===== src/rtl/morse_code_matcher.sv =====
// morse_code_matcher
//   Checks player 2's stream of decoded dot/line pulses against a secret code
//   of up to MAX_SYMBOLS symbols latched from player 1. A round has a limited
//   number of lives, an inter-symbol timeout, and detection of overflow and
//   premature done. The round ends in a WIN or LOSE state.
//
//   Symbol encoding: NONE=00, DOT=01, LINE=11, 10 reserved (acts as terminator).
//
// Ports
//   clock       in   system clock, rising edge
//   resetn      in   asynchronous active-low reset
//   start       in   pulse: latch secret, begin a round (ignored if code empty)
//   secret      in   player-1 code, symbol 0 in the MSBs
//   ld_dot      in   pulse: dot entered
//   ld_line     in   pulse: line entered
//   done_input  in   pulse: player 2 claims entry complete
//   correct     out  pulse: symbol matched
//   wrong       out  pulse: miss (mismatch, overflow, premature done, timeout)
//   complete    out  level: WIN state
//   failed      out  level: LOSE state
//   busy        out  level: GUESS state
//   lives       out  remaining lives
//   progress    out  symbols matched in the current attempt
//   q           out  guess shift register, newest symbol in the LSBs
//
// Valid/ready: there is no back-pressure. Every input pulse is consumed on the
// clock edge that samples it, and the registered response is visible right
// after that same edge.
module morse_code_matcher #(
   parameter int MAX_SYMBOLS    = 5,
   parameter int MAX_LIVES      = 3,
   parameter int TIMEOUT_CYCLES = 50000000,
   localparam int LW = $clog2(MAX_LIVES + 1),
   localparam int PW = $clog2(MAX_SYMBOLS + 1),
   localparam int W  = 2 * MAX_SYMBOLS
) (
   input  logic          clock,
   input  logic          resetn,
   input  logic          start,
   input  logic [W-1:0]  secret,
   input  logic          ld_dot,
   input  logic          ld_line,
   input  logic          done_input,
   output logic          correct,
   output logic          wrong,
   output logic          complete,
   output logic          failed,
   output logic          busy,
   output logic [LW-1:0] lives,
   output logic [PW-1:0] progress,
   output logic [W-1:0]  q
);

   // The timer never exceeds TIMEOUT_CYCLES-1, so $clog2(TIMEOUT_CYCLES) bits are enough.
   localparam int TW = (TIMEOUT_CYCLES > 1) ? $clog2(TIMEOUT_CYCLES) : 1;
   localparam logic [TW-1:0] TMAX = TW'((TIMEOUT_CYCLES > 0) ? TIMEOUT_CYCLES - 1 : 0);

   typedef enum logic [1:0] {IDLE, GUESS, WIN, LOSE} state_t;

   state_t         state_q, state_d;
   logic [LW-1:0]  lives_q, lives_d;
   logic [PW-1:0]  progress_q, progress_d;
   logic [PW-1:0]  len_q, len_d;
   logic [W-1:0]   q_q, q_d;
   logic [W-1:0]   secret_q, secret_d;
   logic [TW-1:0]  timer_q, timer_d;
   logic           correct_q, correct_d;
   logic           wrong_q, wrong_d;
   logic           complete_q, complete_d;
   logic           failed_q, failed_d;
   logic           busy_q, busy_d;

   logic [PW-1:0]  start_len;
   logic [1:0]     exp_sym;
   logic [1:0]     sym;
   logic           miss;

   // Code length = count of leading DOT/LINE symbols. It stops at the first NONE or reserved symbol.
   always_comb begin
      logic stop;
      logic [1:0] s;
      start_len = '0;
      stop      = 1'b0;
      for (int i = 0; i < MAX_SYMBOLS; i++) begin
         s = secret[2*(MAX_SYMBOLS-1-i) +: 2];
         if (!stop && s[0]) start_len = start_len + 1'b1;
         else stop = 1'b1;
      end
   end

   // Secret symbol at index progress_q. Zero when progress is past the end.
   always_comb begin
      exp_sym = 2'b00;
      for (int i = 0; i < MAX_SYMBOLS; i++) begin
         if (progress_q == PW'(i)) exp_sym = secret_q[2*(MAX_SYMBOLS-1-i) +: 2];
      end
   end

   always_comb begin
      state_d    = state_q;
      lives_d    = lives_q;
      progress_d = progress_q;
      len_d      = len_q;
      q_d        = q_q;
      secret_d   = secret_q;
      timer_d    = timer_q;
      correct_d  = 1'b0;
      wrong_d    = 1'b0;
      miss       = 1'b0;
      sym        = ld_dot ? 2'b01 : 2'b11;

      if (start && (start_len != '0)) begin
         state_d    = GUESS;
         secret_d   = secret;
         len_d      = start_len;
         lives_d    = LW'(MAX_LIVES);
         progress_d = '0;
         q_d        = '0;
         timer_d    = '0;
      end else if (state_q == GUESS) begin
         if (ld_dot && ld_line) begin
            miss = 1'b1;
         end else if (ld_dot || ld_line) begin
            q_d     = {q_q[W-3:0], sym};
            timer_d = '0;
            if ((progress_q < len_q) && (sym == exp_sym)) begin
               progress_d = progress_q + 1'b1;
               correct_d  = 1'b1;
            end else begin
               miss = 1'b1;
            end
         end else if (done_input) begin
            timer_d = '0;
            if (progress_q == len_q) state_d = WIN;
            else                     miss    = 1'b1;
         end else if (TIMEOUT_CYCLES > 0) begin
            if (timer_q == TMAX) miss    = 1'b1;
            else                 timer_d = timer_q + 1'b1;
         end

         if (miss) begin
            wrong_d = 1'b1;
            lives_d = lives_q - 1'b1;
            if (lives_q == LW'(1)) begin
               state_d = LOSE;
            end else begin
               // The attempt restarts from symbol 0.
               progress_d = '0;
               q_d        = '0;
               timer_d    = '0;
            end
         end
      end

      complete_d = (state_d == WIN);
      failed_d   = (state_d == LOSE);
      busy_d     = (state_d == GUESS);
   end

   always_ff @(posedge clock or negedge resetn) begin
      if (!resetn) begin
         state_q    <= IDLE;
         lives_q    <= LW'(MAX_LIVES);
         progress_q <= '0;
         len_q      <= '0;
         q_q        <= '0;
         secret_q   <= '0;
         timer_q    <= '0;
         correct_q  <= 1'b0;
         wrong_q    <= 1'b0;
         complete_q <= 1'b0;
         failed_q   <= 1'b0;
         busy_q     <= 1'b0;
      end else begin
         state_q    <= state_d;
         lives_q    <= lives_d;
         progress_q <= progress_d;
         len_q      <= len_d;
         q_q        <= q_d;
         secret_q   <= secret_d;
         timer_q    <= timer_d;
         correct_q  <= correct_d;
         wrong_q    <= wrong_d;
         complete_q <= complete_d;
         failed_q   <= failed_d;
         busy_q     <= busy_d;
      end
   end

   assign correct  = correct_q;
   assign wrong    = wrong_q;
   assign complete = complete_q;
   assign failed   = failed_q;
   assign busy     = busy_q;
   assign lives    = lives_q;
   assign progress = progress_q;
   assign q        = q_q;

endmodule


===== config.mk =====
export PLATFORM = ihp-sg13g2
export DESIGN_NAME = morse_code_matcher
export DESIGN_NICKNAME = d
export VERILOG_FILES = /design/src/rtl/morse_code_matcher.sv
export SDC_FILE = /design/constraint.sdc
export NUM_CORES = 1
export LEC_CHECK = 0
export BUFFER_PORTS_ARGS = -buffer_cell sg13g2_buf_4
export CORE_AREA = 18 18 178 181
export CTS_CLUSTER_DIAMETER = 120
export DETAILED_ROUTE_END_ITERATION = 10
export DIE_AREA = 0 0 196 199
export PLACE_DENSITY_LB_ADDON = 0.08
export SLEW_MARGIN = 20
export SYNTH_ARGS = -nofsm -noshare
export SYNTH_HDL_FRONTEND = slang
export SYNTH_SLANG_ARGS = --single-unit

===== constraint.sdc =====
create_clock -name clock -period 1.77 [get_ports clock]
set_input_delay 0.354 -clock clock [delete_from_list [all_inputs] [get_ports clock]]
set_output_delay 0.354 -clock clock [all_outputs]
set_load 0.005 [all_outputs]

==> flow_summary.toml, run 1 <==
[floorplanning]
start_util_pct = 24.84
rows = 42
die_w_um = 196
die_h_um = 199
die-area_sq_um = 39000
core_area_sq_um = 25300
tap_cells = 0
ios = 36

[yosys]
yosys_register_bits = 61
syn_inst = 398
syn-num-nets = 414
synth.distinct_cells = 38
synth_most_common_cell = "dfrbpq_1"
ys_warn_count = 1
ys.flop_type = "dfrbpq_1"
netlist_area_sq_um = 6283
yosysSeqAreaShare_pct = 47.56
ys_top_cells_by_area = "dfrbpq_1 (48%), o21ai_1 (7.9%), a21oi_1 (4.6%)"
yosysTopAreaCell = "dfrbpq_1"
syn_area_per_cell_sq_um = 15.79
synth_top_cells_by_count = "dfrbpq_1 (61), o21ai_1 (55), a21oi_1 (32)"
synth_top_area_share_pct = 47.56

[grt]
grt_pass1_vias = 3219
grt_use_total_pct = 4.938
grt_pass1_wl_um = 21300
grt_antenna_before_repair = 0
grt_max_degree = 17
overflow = 0

[power]
seq_power_share_pct = 44.2
clock_power_share_pct = 39.1
power.internal_w = 0.003750
p_leak_nw = 1138
p_sw_w = 0.001051
combPwrFrac_pct = 16.7
total_power_w = 0.004802
peakVddDrop_mv = 4.608
switching_share_pct = 21.88
power_density_nw_per_um2 = 618.9

[clock_tree]
clk_latency_ns = 0.30
numCtsBuffers = 17
clock_path_buffers = 2
cts_max_level = 4
cts_tree = "built"
cts_sinks = 61
clockRootBuffer = "buf_8"
clkTransAtPathRegs_ns = 0.03

[outcome]
violations = "max-fanout violations"
status = "finished with violations"

[setup_path]
crit_chain = "or2_1 -> nor4_1 -> nand4_1 -> buf_1 -> a22oi_1 -> nor2b_2 -> buf_1 -> o21ai_1"
path_class = "reg2reg"
crit_path_top_delay_cell = "nor4_1"
cp-start-kind = "register"
path_delay_family = "simple AND/OR/NAND/NOR gates"
cp_max_fo = 7
worst-path-buf-inv = 2
cp_common_cell = "buf_1"
required_ns = 1.94
arrival_ns = 1.80
end_kind = "register"
cpPeakStageDelay_ns = 0.23

[sta]
relSlewSlack_pct = 84.31
finalHoldViolCount = 0
drv_fanout = 1
finalCritPeriodShare_pct = 91.61
min_period_ns = 1.621
fin_ws_ns = 0.1485
setup_viol = 0
worst_slew_pin_slew_ns = 0.3935
final_max_slew_viol_count = 0
clock.fmax_ghz = 0.6167
clock_skew_ns = 0.003058
rsz0062_at_grt = "false"
hold_ws_ns = 0.2360
fin_tns_setup_ns = 0

[routing]
vias = 3047
drtAntennaViolNets = 0
avgRoutedWirePerCell_um = 27.85
wl_um = 13680
drtIter0Drc = 117
drt_first_pass_iters = 4
viasPerCell = 6.206
drcViolationCount = 0

[min_path]
min_path_type = "in2reg"

[place]
pre_cts_ws_ns = 0.09612
dpl.hpwl_um = 10580
gp_congestion = 0.4765
portBuffers = 35

[layout]
utilization_pct = 30.67
diodes = 0
fill_cells = 1711
nNetsFinal = 506
syn2layout_area_growth_pct = 23.48
drive_gt1_share_pct = 14.66

[run]
maxCapViolCount = 0
==> registers in the layout, indices dropped and copies added (netlist names) <==
name / cells
busy: 1
complete: 1
correct: 1
failed: 1
len_q: 3
lives: 2
progress: 3
q: 10
secret_q: 10
state_q: 2
timer_q: 26
wrong: 1
==> final cells by class <==
type | count | area [sq um] | share of cell area [%]
clock buffers | 17 | 749.3 | 9.659
clock inverters | 3 | 16.33 | 0.2105
inverters | 28 | 152.4 | 1.964
multi-input cells | 291 | 2925 | 37.70
flip-flops and latches | 61 | 2988 | 38.52
repair buffers | 91 | 927.2 | 11.95
==> path summary, 6_finish.rpt <==
path	startpoint	endpoint	slack (ns)	depth (start not counted)
max in group asynchronous	resetn	len_q[1]$_DFFE_PN0P_	1.04	3
min	secret[6]	len_q[2]$_DFFE_PN0P_	0.24	3
min reg2reg	secret_q[8]$_DFFE_PN0P_	secret_q[8]$_DFFE_PN0P_	0.29	1
max	timer_q[8]$_DFFE_PN0P_	timer_q[25]$_DFFE_PN0P_	0.15	8
max reg2reg	timer_q[8]$_DFFE_PN0P_	timer_q[25]$_DFFE_PN0P_	0.15	8
min in group asynchronous	resetn	timer_q[18]$_DFFE_PN0P_	0.28	1
==> cell usage in the layout (no fill, tap or decap), types with 14 or more instances in the layout <==
cell type	n
a21o_1	14
a21oi_1	32
buf_1	49
buf_16	16
buf_4	35
dfrbpq_1	61
inv_1	31
nand2_1	30
nand3_1	20
nor2_1	31
o21ai_1	55
==> power by group through the flow <==
stage                     clock network [W]  logic [W]  registers [W]
final                               0.00188   0.000801        0.00212
after global routing                0.00198   0.000898        0.00214
after CTS                           0.00191   0.000809        0.00213
after detailed placement                  0   0.000805        0.00214
after global placement                    0   0.000809        0.00214
after floorplan                           0   0.000487        0.00212
==> worst min-delay path: stages <==
cell and delay [ns]:
buf_4 0.07, nand4_1 0.04, o21ai_1 0.04
==> kinds of logic after synthesis <==
family,count (synthesis),share of synthesized area [%]
flip-flops,61,47.56
buffers and inverters,46,5.891
XOR/XNOR,6,1.386
AND/OR/NAND/NOR,154,22.79
multiplexers,12,3.523
AO/OA/AOI/OAI,119,18.85
==> per-stage QoR <==
| step | cells | area (sq um) |
|---|---|---|
| 6_report | 491 | 7758 |
| 5_1_grt | 491 | 7758 |
| 4_1_cts | 488 | 7731 |
| 3_5_place_dp | 468 | 6965 |
| 3_3_place_gp | 468 | 6965 |
| 2_1_floorplan | 398 | 6283 |
==> repair_timing <==
item / in CTS / in global routing
resized for setup: 0 / 2
setup buffers: 0 / 3
hold buffers: 0 / 0
setup endpoints to repair: 0 / 15
==> layer usage <==
layer,vias to the layer above,track usage [%],wire (um)
Metal3,18,8.584,6572
Metal1,1640,-,-
Metal2,1389,11.49,7008
Metal4,0,0,94
Metal5,-,0,0
Note: power is estimated with default switching activity, not from simulation.
==> run 2, diff against run 1 <==
ABC_AREA = 1   (was unset)
CORE_AREA = 18 18 175 178   (was 18 18 178 181)
DIE_AREA = 0 0 193 196   (was 0 0 196 199)
==> flow_summary.toml, run 2 <==
[place]
dp_cells = 505
portBuffers = 35
placed_cell_area_sq_um = 6884
dpl.hpwl_um = 9983
gp_congestion = 0.4800

[yosys]
yosysTopAreaCell = "dfrbpq_1"
synth_most_common_cell = "nand2_1"
syn_inst = 433
synth_top_cells_by_count = "nand2_1 (80), o21ai_1 (77), inv_1 (64)"
ys.flop_type = "dfrbpq_1"
yosysSeqAreaShare_pct = 49.14
netlist_area_sq_um = 6082
synth_top_area_share_pct = 49.14
synth.distinct_cells = 25
ys_top_cells_by_area = "dfrbpq_1 (49%), o21ai_1 (11%), nand2_1 (9.5%)"
yosys_register_bits = 61
syn_area_per_cell_sq_um = 14.05
ys_warn_count = 1
syn-num-nets = 449

[setup_path]
path_delay_family = "simple AND/OR/NAND/NOR gates"
crit_path_top_delay_cell = "dfrbpq_2"
cpPeakStageDelay_ns = 0.20
arrival_ns = 1.84
path_class = "reg2reg"
cp-start-kind = "register"
startpoint = "timer_q[0]$_DFFE_PN0P_"
cp_common_cell = "nand3_1"
r2r_start = "timer_q[0]$_DFFE_PN0P_"
crit_chain = "nand3_1 -> nor3_2 -> nand4_1 -> nor3_2 -> buf_1 -> buf_2 -> nand3_1 -> inv_1 -> nand3_1 -> o21ai_1 -> nand3_1 -> o21ai_1"
end_kind = "register"
cp_max_fo = 4
required_ns = 1.94
worst-path-buf-inv = 3

[power]
total_power_w = 0.004905
p_leak_nw = 1102
peakVddDrop_mv = 7.988
power_density_nw_per_um2 = 630.9

[routing]
drt_first_pass_iters = 4
wl_um = 13380
viasPerCell = 5.916
drcViolationCount = 0
route.metal4.wl_um = 110
drtAntennaViolNets = 0
drtIter0Drc = 160
routed-wl-metal3_um = 6195
vias = 3159
wl_metal2_um = 7075
avgRoutedWirePerCell_um = 25.06

[clock_tree]
numCtsBuffers = 17
clkTransAtPathRegs_ns = 0.03
cts_sinks = 61
cts_max_level = 4
cts.hold.buffers_added = 0
cts_tree = "built"
clk_latency_ns = 0.31
clock_path_buffers = 2
clockRootBuffer = "buf_8"

[sta]
clock_skew_ns = 0.01977
min_period_ns = 1.675
rsz0062_at_grt = "true"
hold_ws_ns = 0.2283
setup_viol = 0
worst_slew_pin_slew_ns = 0.3892
clock.fmax_ghz = 0.5969
finalCritPeriodShare_pct = 94.65
drv_fanout = 1
final_max_slew_viol_count = 0
relSlewSlack_pct = 84.48
finalHoldViolCount = 0

[grt]
grt_pass1_vias = 3285
grt_pass1_wl_um = 21020
grt_max_degree = 17
overflow = 0
grt_use_total_pct = 4.970
grt_antenna_before_repair = 0

[outcome]
violations = "max-fanout violations"
status = "finished with violations"

[layout]
syn2layout_area_growth_pct = 27.83
design_area_sq_um = 7775
drive_gt1_share_pct = 16.48
final_common_cell = "o21ai_1"
final_cell_count_no_fill = 534
layout_common_cells = "o21ai_1 (77), nand2_1 (76), inv_1 (65)"
nNetsFinal = 549
fill_cells = 1716
diodes = 0
largest_reg_flops = 26
regMostFlops = "timer_q"
utilization_pct = 31.30

[floorplanning]
core_area_sq_um = 24840
start_util_pct = 24.48
die_h_um = 196
tap_cells = 0
die_w_um = 193
ios = 36
die-area_sq_um = 37830
rows = 42

[run]
maxCapViolCount = 0

[min_path]
min_path_type = "in2reg"
hold_start = "secret[4]"
[run 2: metrics by stage]
| stage | worst slack [ns] | TNS [ns] |
|---|---|---|
| after floorplan | 0.07630 | 0 |
| after global placement | 0.07839 | 0 |
| after global routing | -0.1388 | -1.327 |
| final | 0.09476 | 0 |
| after CTS | 0.05228 | 0 |
| after detailed placement | 0.07110 | 0 |
[run 2: path summary, 6_finish.rpt]
path | cells after the start | slack (ns) | endpoint
max | 12 | 0.09 | timer_q[17]$_DFFE_PN0P_
min | 3 | 0.23 | len_q[0]$_DFFE_PN0P_
max reg2reg | 12 | 0.09 | timer_q[17]$_DFFE_PN0P_
min reg2reg | 2 | 0.29 | secret_q[2]$_DFFE_PN0P_
max in group asynchronous | 3 | 1.02 | q[6]$_DFFE_PN0P_
min in group asynchronous | 1 | 0.27 | secret_q[9]$_DFFE_PN0P_
[run 2: tightest hold or removal path, delay by kind of cell]
| family | cells | cell delay, ns |
|---|---|---|
| AO/OA/AOI/OAI | 1 | 0.04 |
| buffers and inverters | 1 | 0.06 |
| AND/OR/NAND/NOR | 1 | 0.04 |
[run 2: repair_timing]
action,CTS,global route
setup buffers,0,9
resized for setup,0,17
endpoints found under the setup margin,0,30
[run 2: layout make-up]
class                      instances  area [sq um]  share of cell area [%]
clock buffer                      17         749.3                   9.638
clock inverter                     3         16.33                  0.2100
inverter                          64         352.0                   4.527
multi-input combinational        294          2671                   34.35
sequential                        61          2992                   38.48
timing repair buffer              95         994.3                   12.79
[run 2: routing by layer]
metal,track usage (%),vias to the layer above,part of all wire (%)
Metal5,0,-,0
Metal1,-,1694,-
Metal3,8.688,31,46
Metal4,0,0,0.82
Metal2,11.41,1434,53
[run 2: cells by family (layout without fill, tap and decap cells)]
kind of cell    after synthesis  count (layout)  share of synthesized area (%)
buf+inv                      78             179                          7.697
simple gates                172             172                          23.69
compound gates              115             115                          17.69
flops                        61              61                          49.14
xor+xnor                      5               5                          1.193
mux                           2               2                         0.5967
[run 2: power breakdown]
| group | switching, W | internal, W |
|---|---|---|
| registers | 0.0000737 | 0.00211 |
| logic | 0.000475 | 0.000358 |
| clock network | 0.000529 | 0.00136 |
==> run 3, diff against run 2 <==
REMOVE_ABC_BUFFERS = 1   (was unset)
==> flow_summary.toml, run 3 (synthesis results as in run 2) <==
[outcome]
status = "finished with violations"
violations = "max-fanout violations"

[setup_path]
cpPeakStageDelay_ns = 0.19
arrival_ns = 1.82
worst-path-buf-inv = 2
crit_chain = "nand3_1 -> nor3_2 -> nand4_1 -> nor3_2 -> nand4_1 -> buf_2 -> nor3_2 -> buf_2 -> nand2_2 -> nor2_2 -> nor2_2 -> nand3b_1 -> nand2_1"
end_kind = "register"
crit_path_top_delay_cell = "dfrbpq_2"
cp_max_fo = 4
cp_common_cell = "nor3_2"
path_class = "reg2reg"
cp-start-kind = "register"
path_delay_family = "simple AND/OR/NAND/NOR gates"
required_ns = 1.95

[min_path]
min_path_type = "in2reg"

[clock_tree]
numCtsBuffers = 17
clockRootBuffer = "buf_8"
cts_sinks = 61
cts_tree = "built"
clk_latency_ns = 0.31
cts_max_level = 4
clock_path_buffers = 2
clkTransAtPathRegs_ns = 0.03

[layout]
largest_reg_flops = 26
layout.area.seq_sq_um = 2992
drive_gt1_share_pct = 16.64
multiInputGateArea_sq_um = 2685
syn2layout_area_growth_pct = 29.80
nNetsFinal = 562
final_common_cell = "nand2_1"
regMostFlops = "timer_q"
diodes = 0
layout_common_cells = "nand2_1 (79), o21ai_1 (77), inv_1 (64)"
fill_cells = 1696

[run]
maxCapViolCount = 0

[routing]
drt_first_pass_iters = 4
drtAntennaViolNets = 0
wl_metal2_um = 6994
route.metal4.wl_um = 285
vias = 3227
drcViolationCount = 0
viasPerCell = 5.899
drtIter0Drc = 148
routed-wl-metal3_um = 6206
avgRoutedWirePerCell_um = 24.66
wl_um = 13490

[grt]
grt_pass1_vias = 3279
overflow = 0
grt_max_degree = 17
grt_antenna_before_repair = 0
grt_pass1_wl_um = 21000
grt_use_total_pct = 4.983

[floorplanning]
die-area_sq_um = 37830
ios = 36
die_h_um = 196
rows = 42
core_area_sq_um = 24840
tap_cells = 0
die_w_um = 193
start_util_pct = 24.48

[place]
pre_cts_ws_ns = 0.04582
portBuffers = 35
dpl.hpwl_um = 10470
gp_congestion = 0.4779

[sta]
min_period_ns = 1.634
relSlewSlack_pct = 84.68
drv_fanout = 1
finalHoldViolCount = 0
clock_skew_ns = 0.01828
final_max_slew_viol_count = 0
finalCritPeriodShare_pct = 92.31
setup_viol = 0
rsz0062_at_grt = "true"
clock.fmax_ghz = 0.6120
worst_slew_pin_slew_ns = 0.3842
hold_ws_ns = 0.2270
fin_ws_ns = 0.1361

[power]
peakVddDrop_mv = 8.283
power_density_nw_per_um2 = 620.8
p_leak_nw = 1096
run 3: layout make-up:
cell class                 instances  area share, %
inverter                          64          4.482
clock inverter                     3         0.2068
sequential                        61          37.90
multi-input combinational        294          34.02
timing repair buffer             108          13.90
clock buffer                      17          9.492
run 3: repair_timing:
| item | in CTS | in global routing |
|---|---|---|
| hold buffers | 0 | 0 |
| hold endpoints to repair | 0 | 0 |
| resized for setup | 0 | 16 |
| endpoints found under the setup margin | 0 | 34 |
| setup buffers | 0 | 12 |
run 3: worst paths after layout:
check	startpoint	endpoint	slack, ns	cells after the start
worst max-delay path	timer_q[1]$_DFFE_PN0P_	timer_q[22]$_DFFE_PN0P_	0.14	13
worst min-delay path	secret[3]	secret_q[3]$_DFFE_PN0P_	0.23	3
worst max register to register	timer_q[1]$_DFFE_PN0P_	timer_q[22]$_DFFE_PN0P_	0.14	13
worst min register to register	secret_q[2]$_DFFE_PN0P_	secret_q[2]$_DFFE_PN0P_	0.30	2
max in group asynchronous	resetn	q[9]$_DFFE_PN0P_	1.02	3
min in group asynchronous	resetn	busy$_DFF_PN0_	0.26	1
run 3: metal layers:
metal	share of wire [%]	global-route usage, %	vias up
Metal4	2.1	0	0
Metal1	-	-	1720
Metal2	52	11.64	1462
Metal3	46	8.549	45
Metal5	0	0	-
run 3: per-stage QoR:
step | total power (W) | utilization (%) | cell area [sq um] | cells | TNS (ns)
floorplan | 0.002551 | - | 5962 | 419 | -10.74
CTS | 0.004950 | 31.11 | 7728 | 535 | 0
global route | 0.005136 | 31.78 | 7894 | 547 | -0.02882
global placement | 0.003059 | 28.02 | 6962 | 515 | 0
finish | 0.004901 | 31.78 | 7894 | 547 | 0
detailed placement | 0.003051 | 28.02 | 6962 | 515 | 0
run 3: worst min-delay path, cell delays in order:
cell     delay [ns]
buf_4          0.06
nor2_1         0.06
a21oi_1        0.03
run 3: power breakdown:
group          switching [W]  total (W)  internal [W]
clock               0.000516    0.00187       0.00136
sequential         0.0000747    0.00219       0.00211
combinational       0.000478   0.000842      0.000364
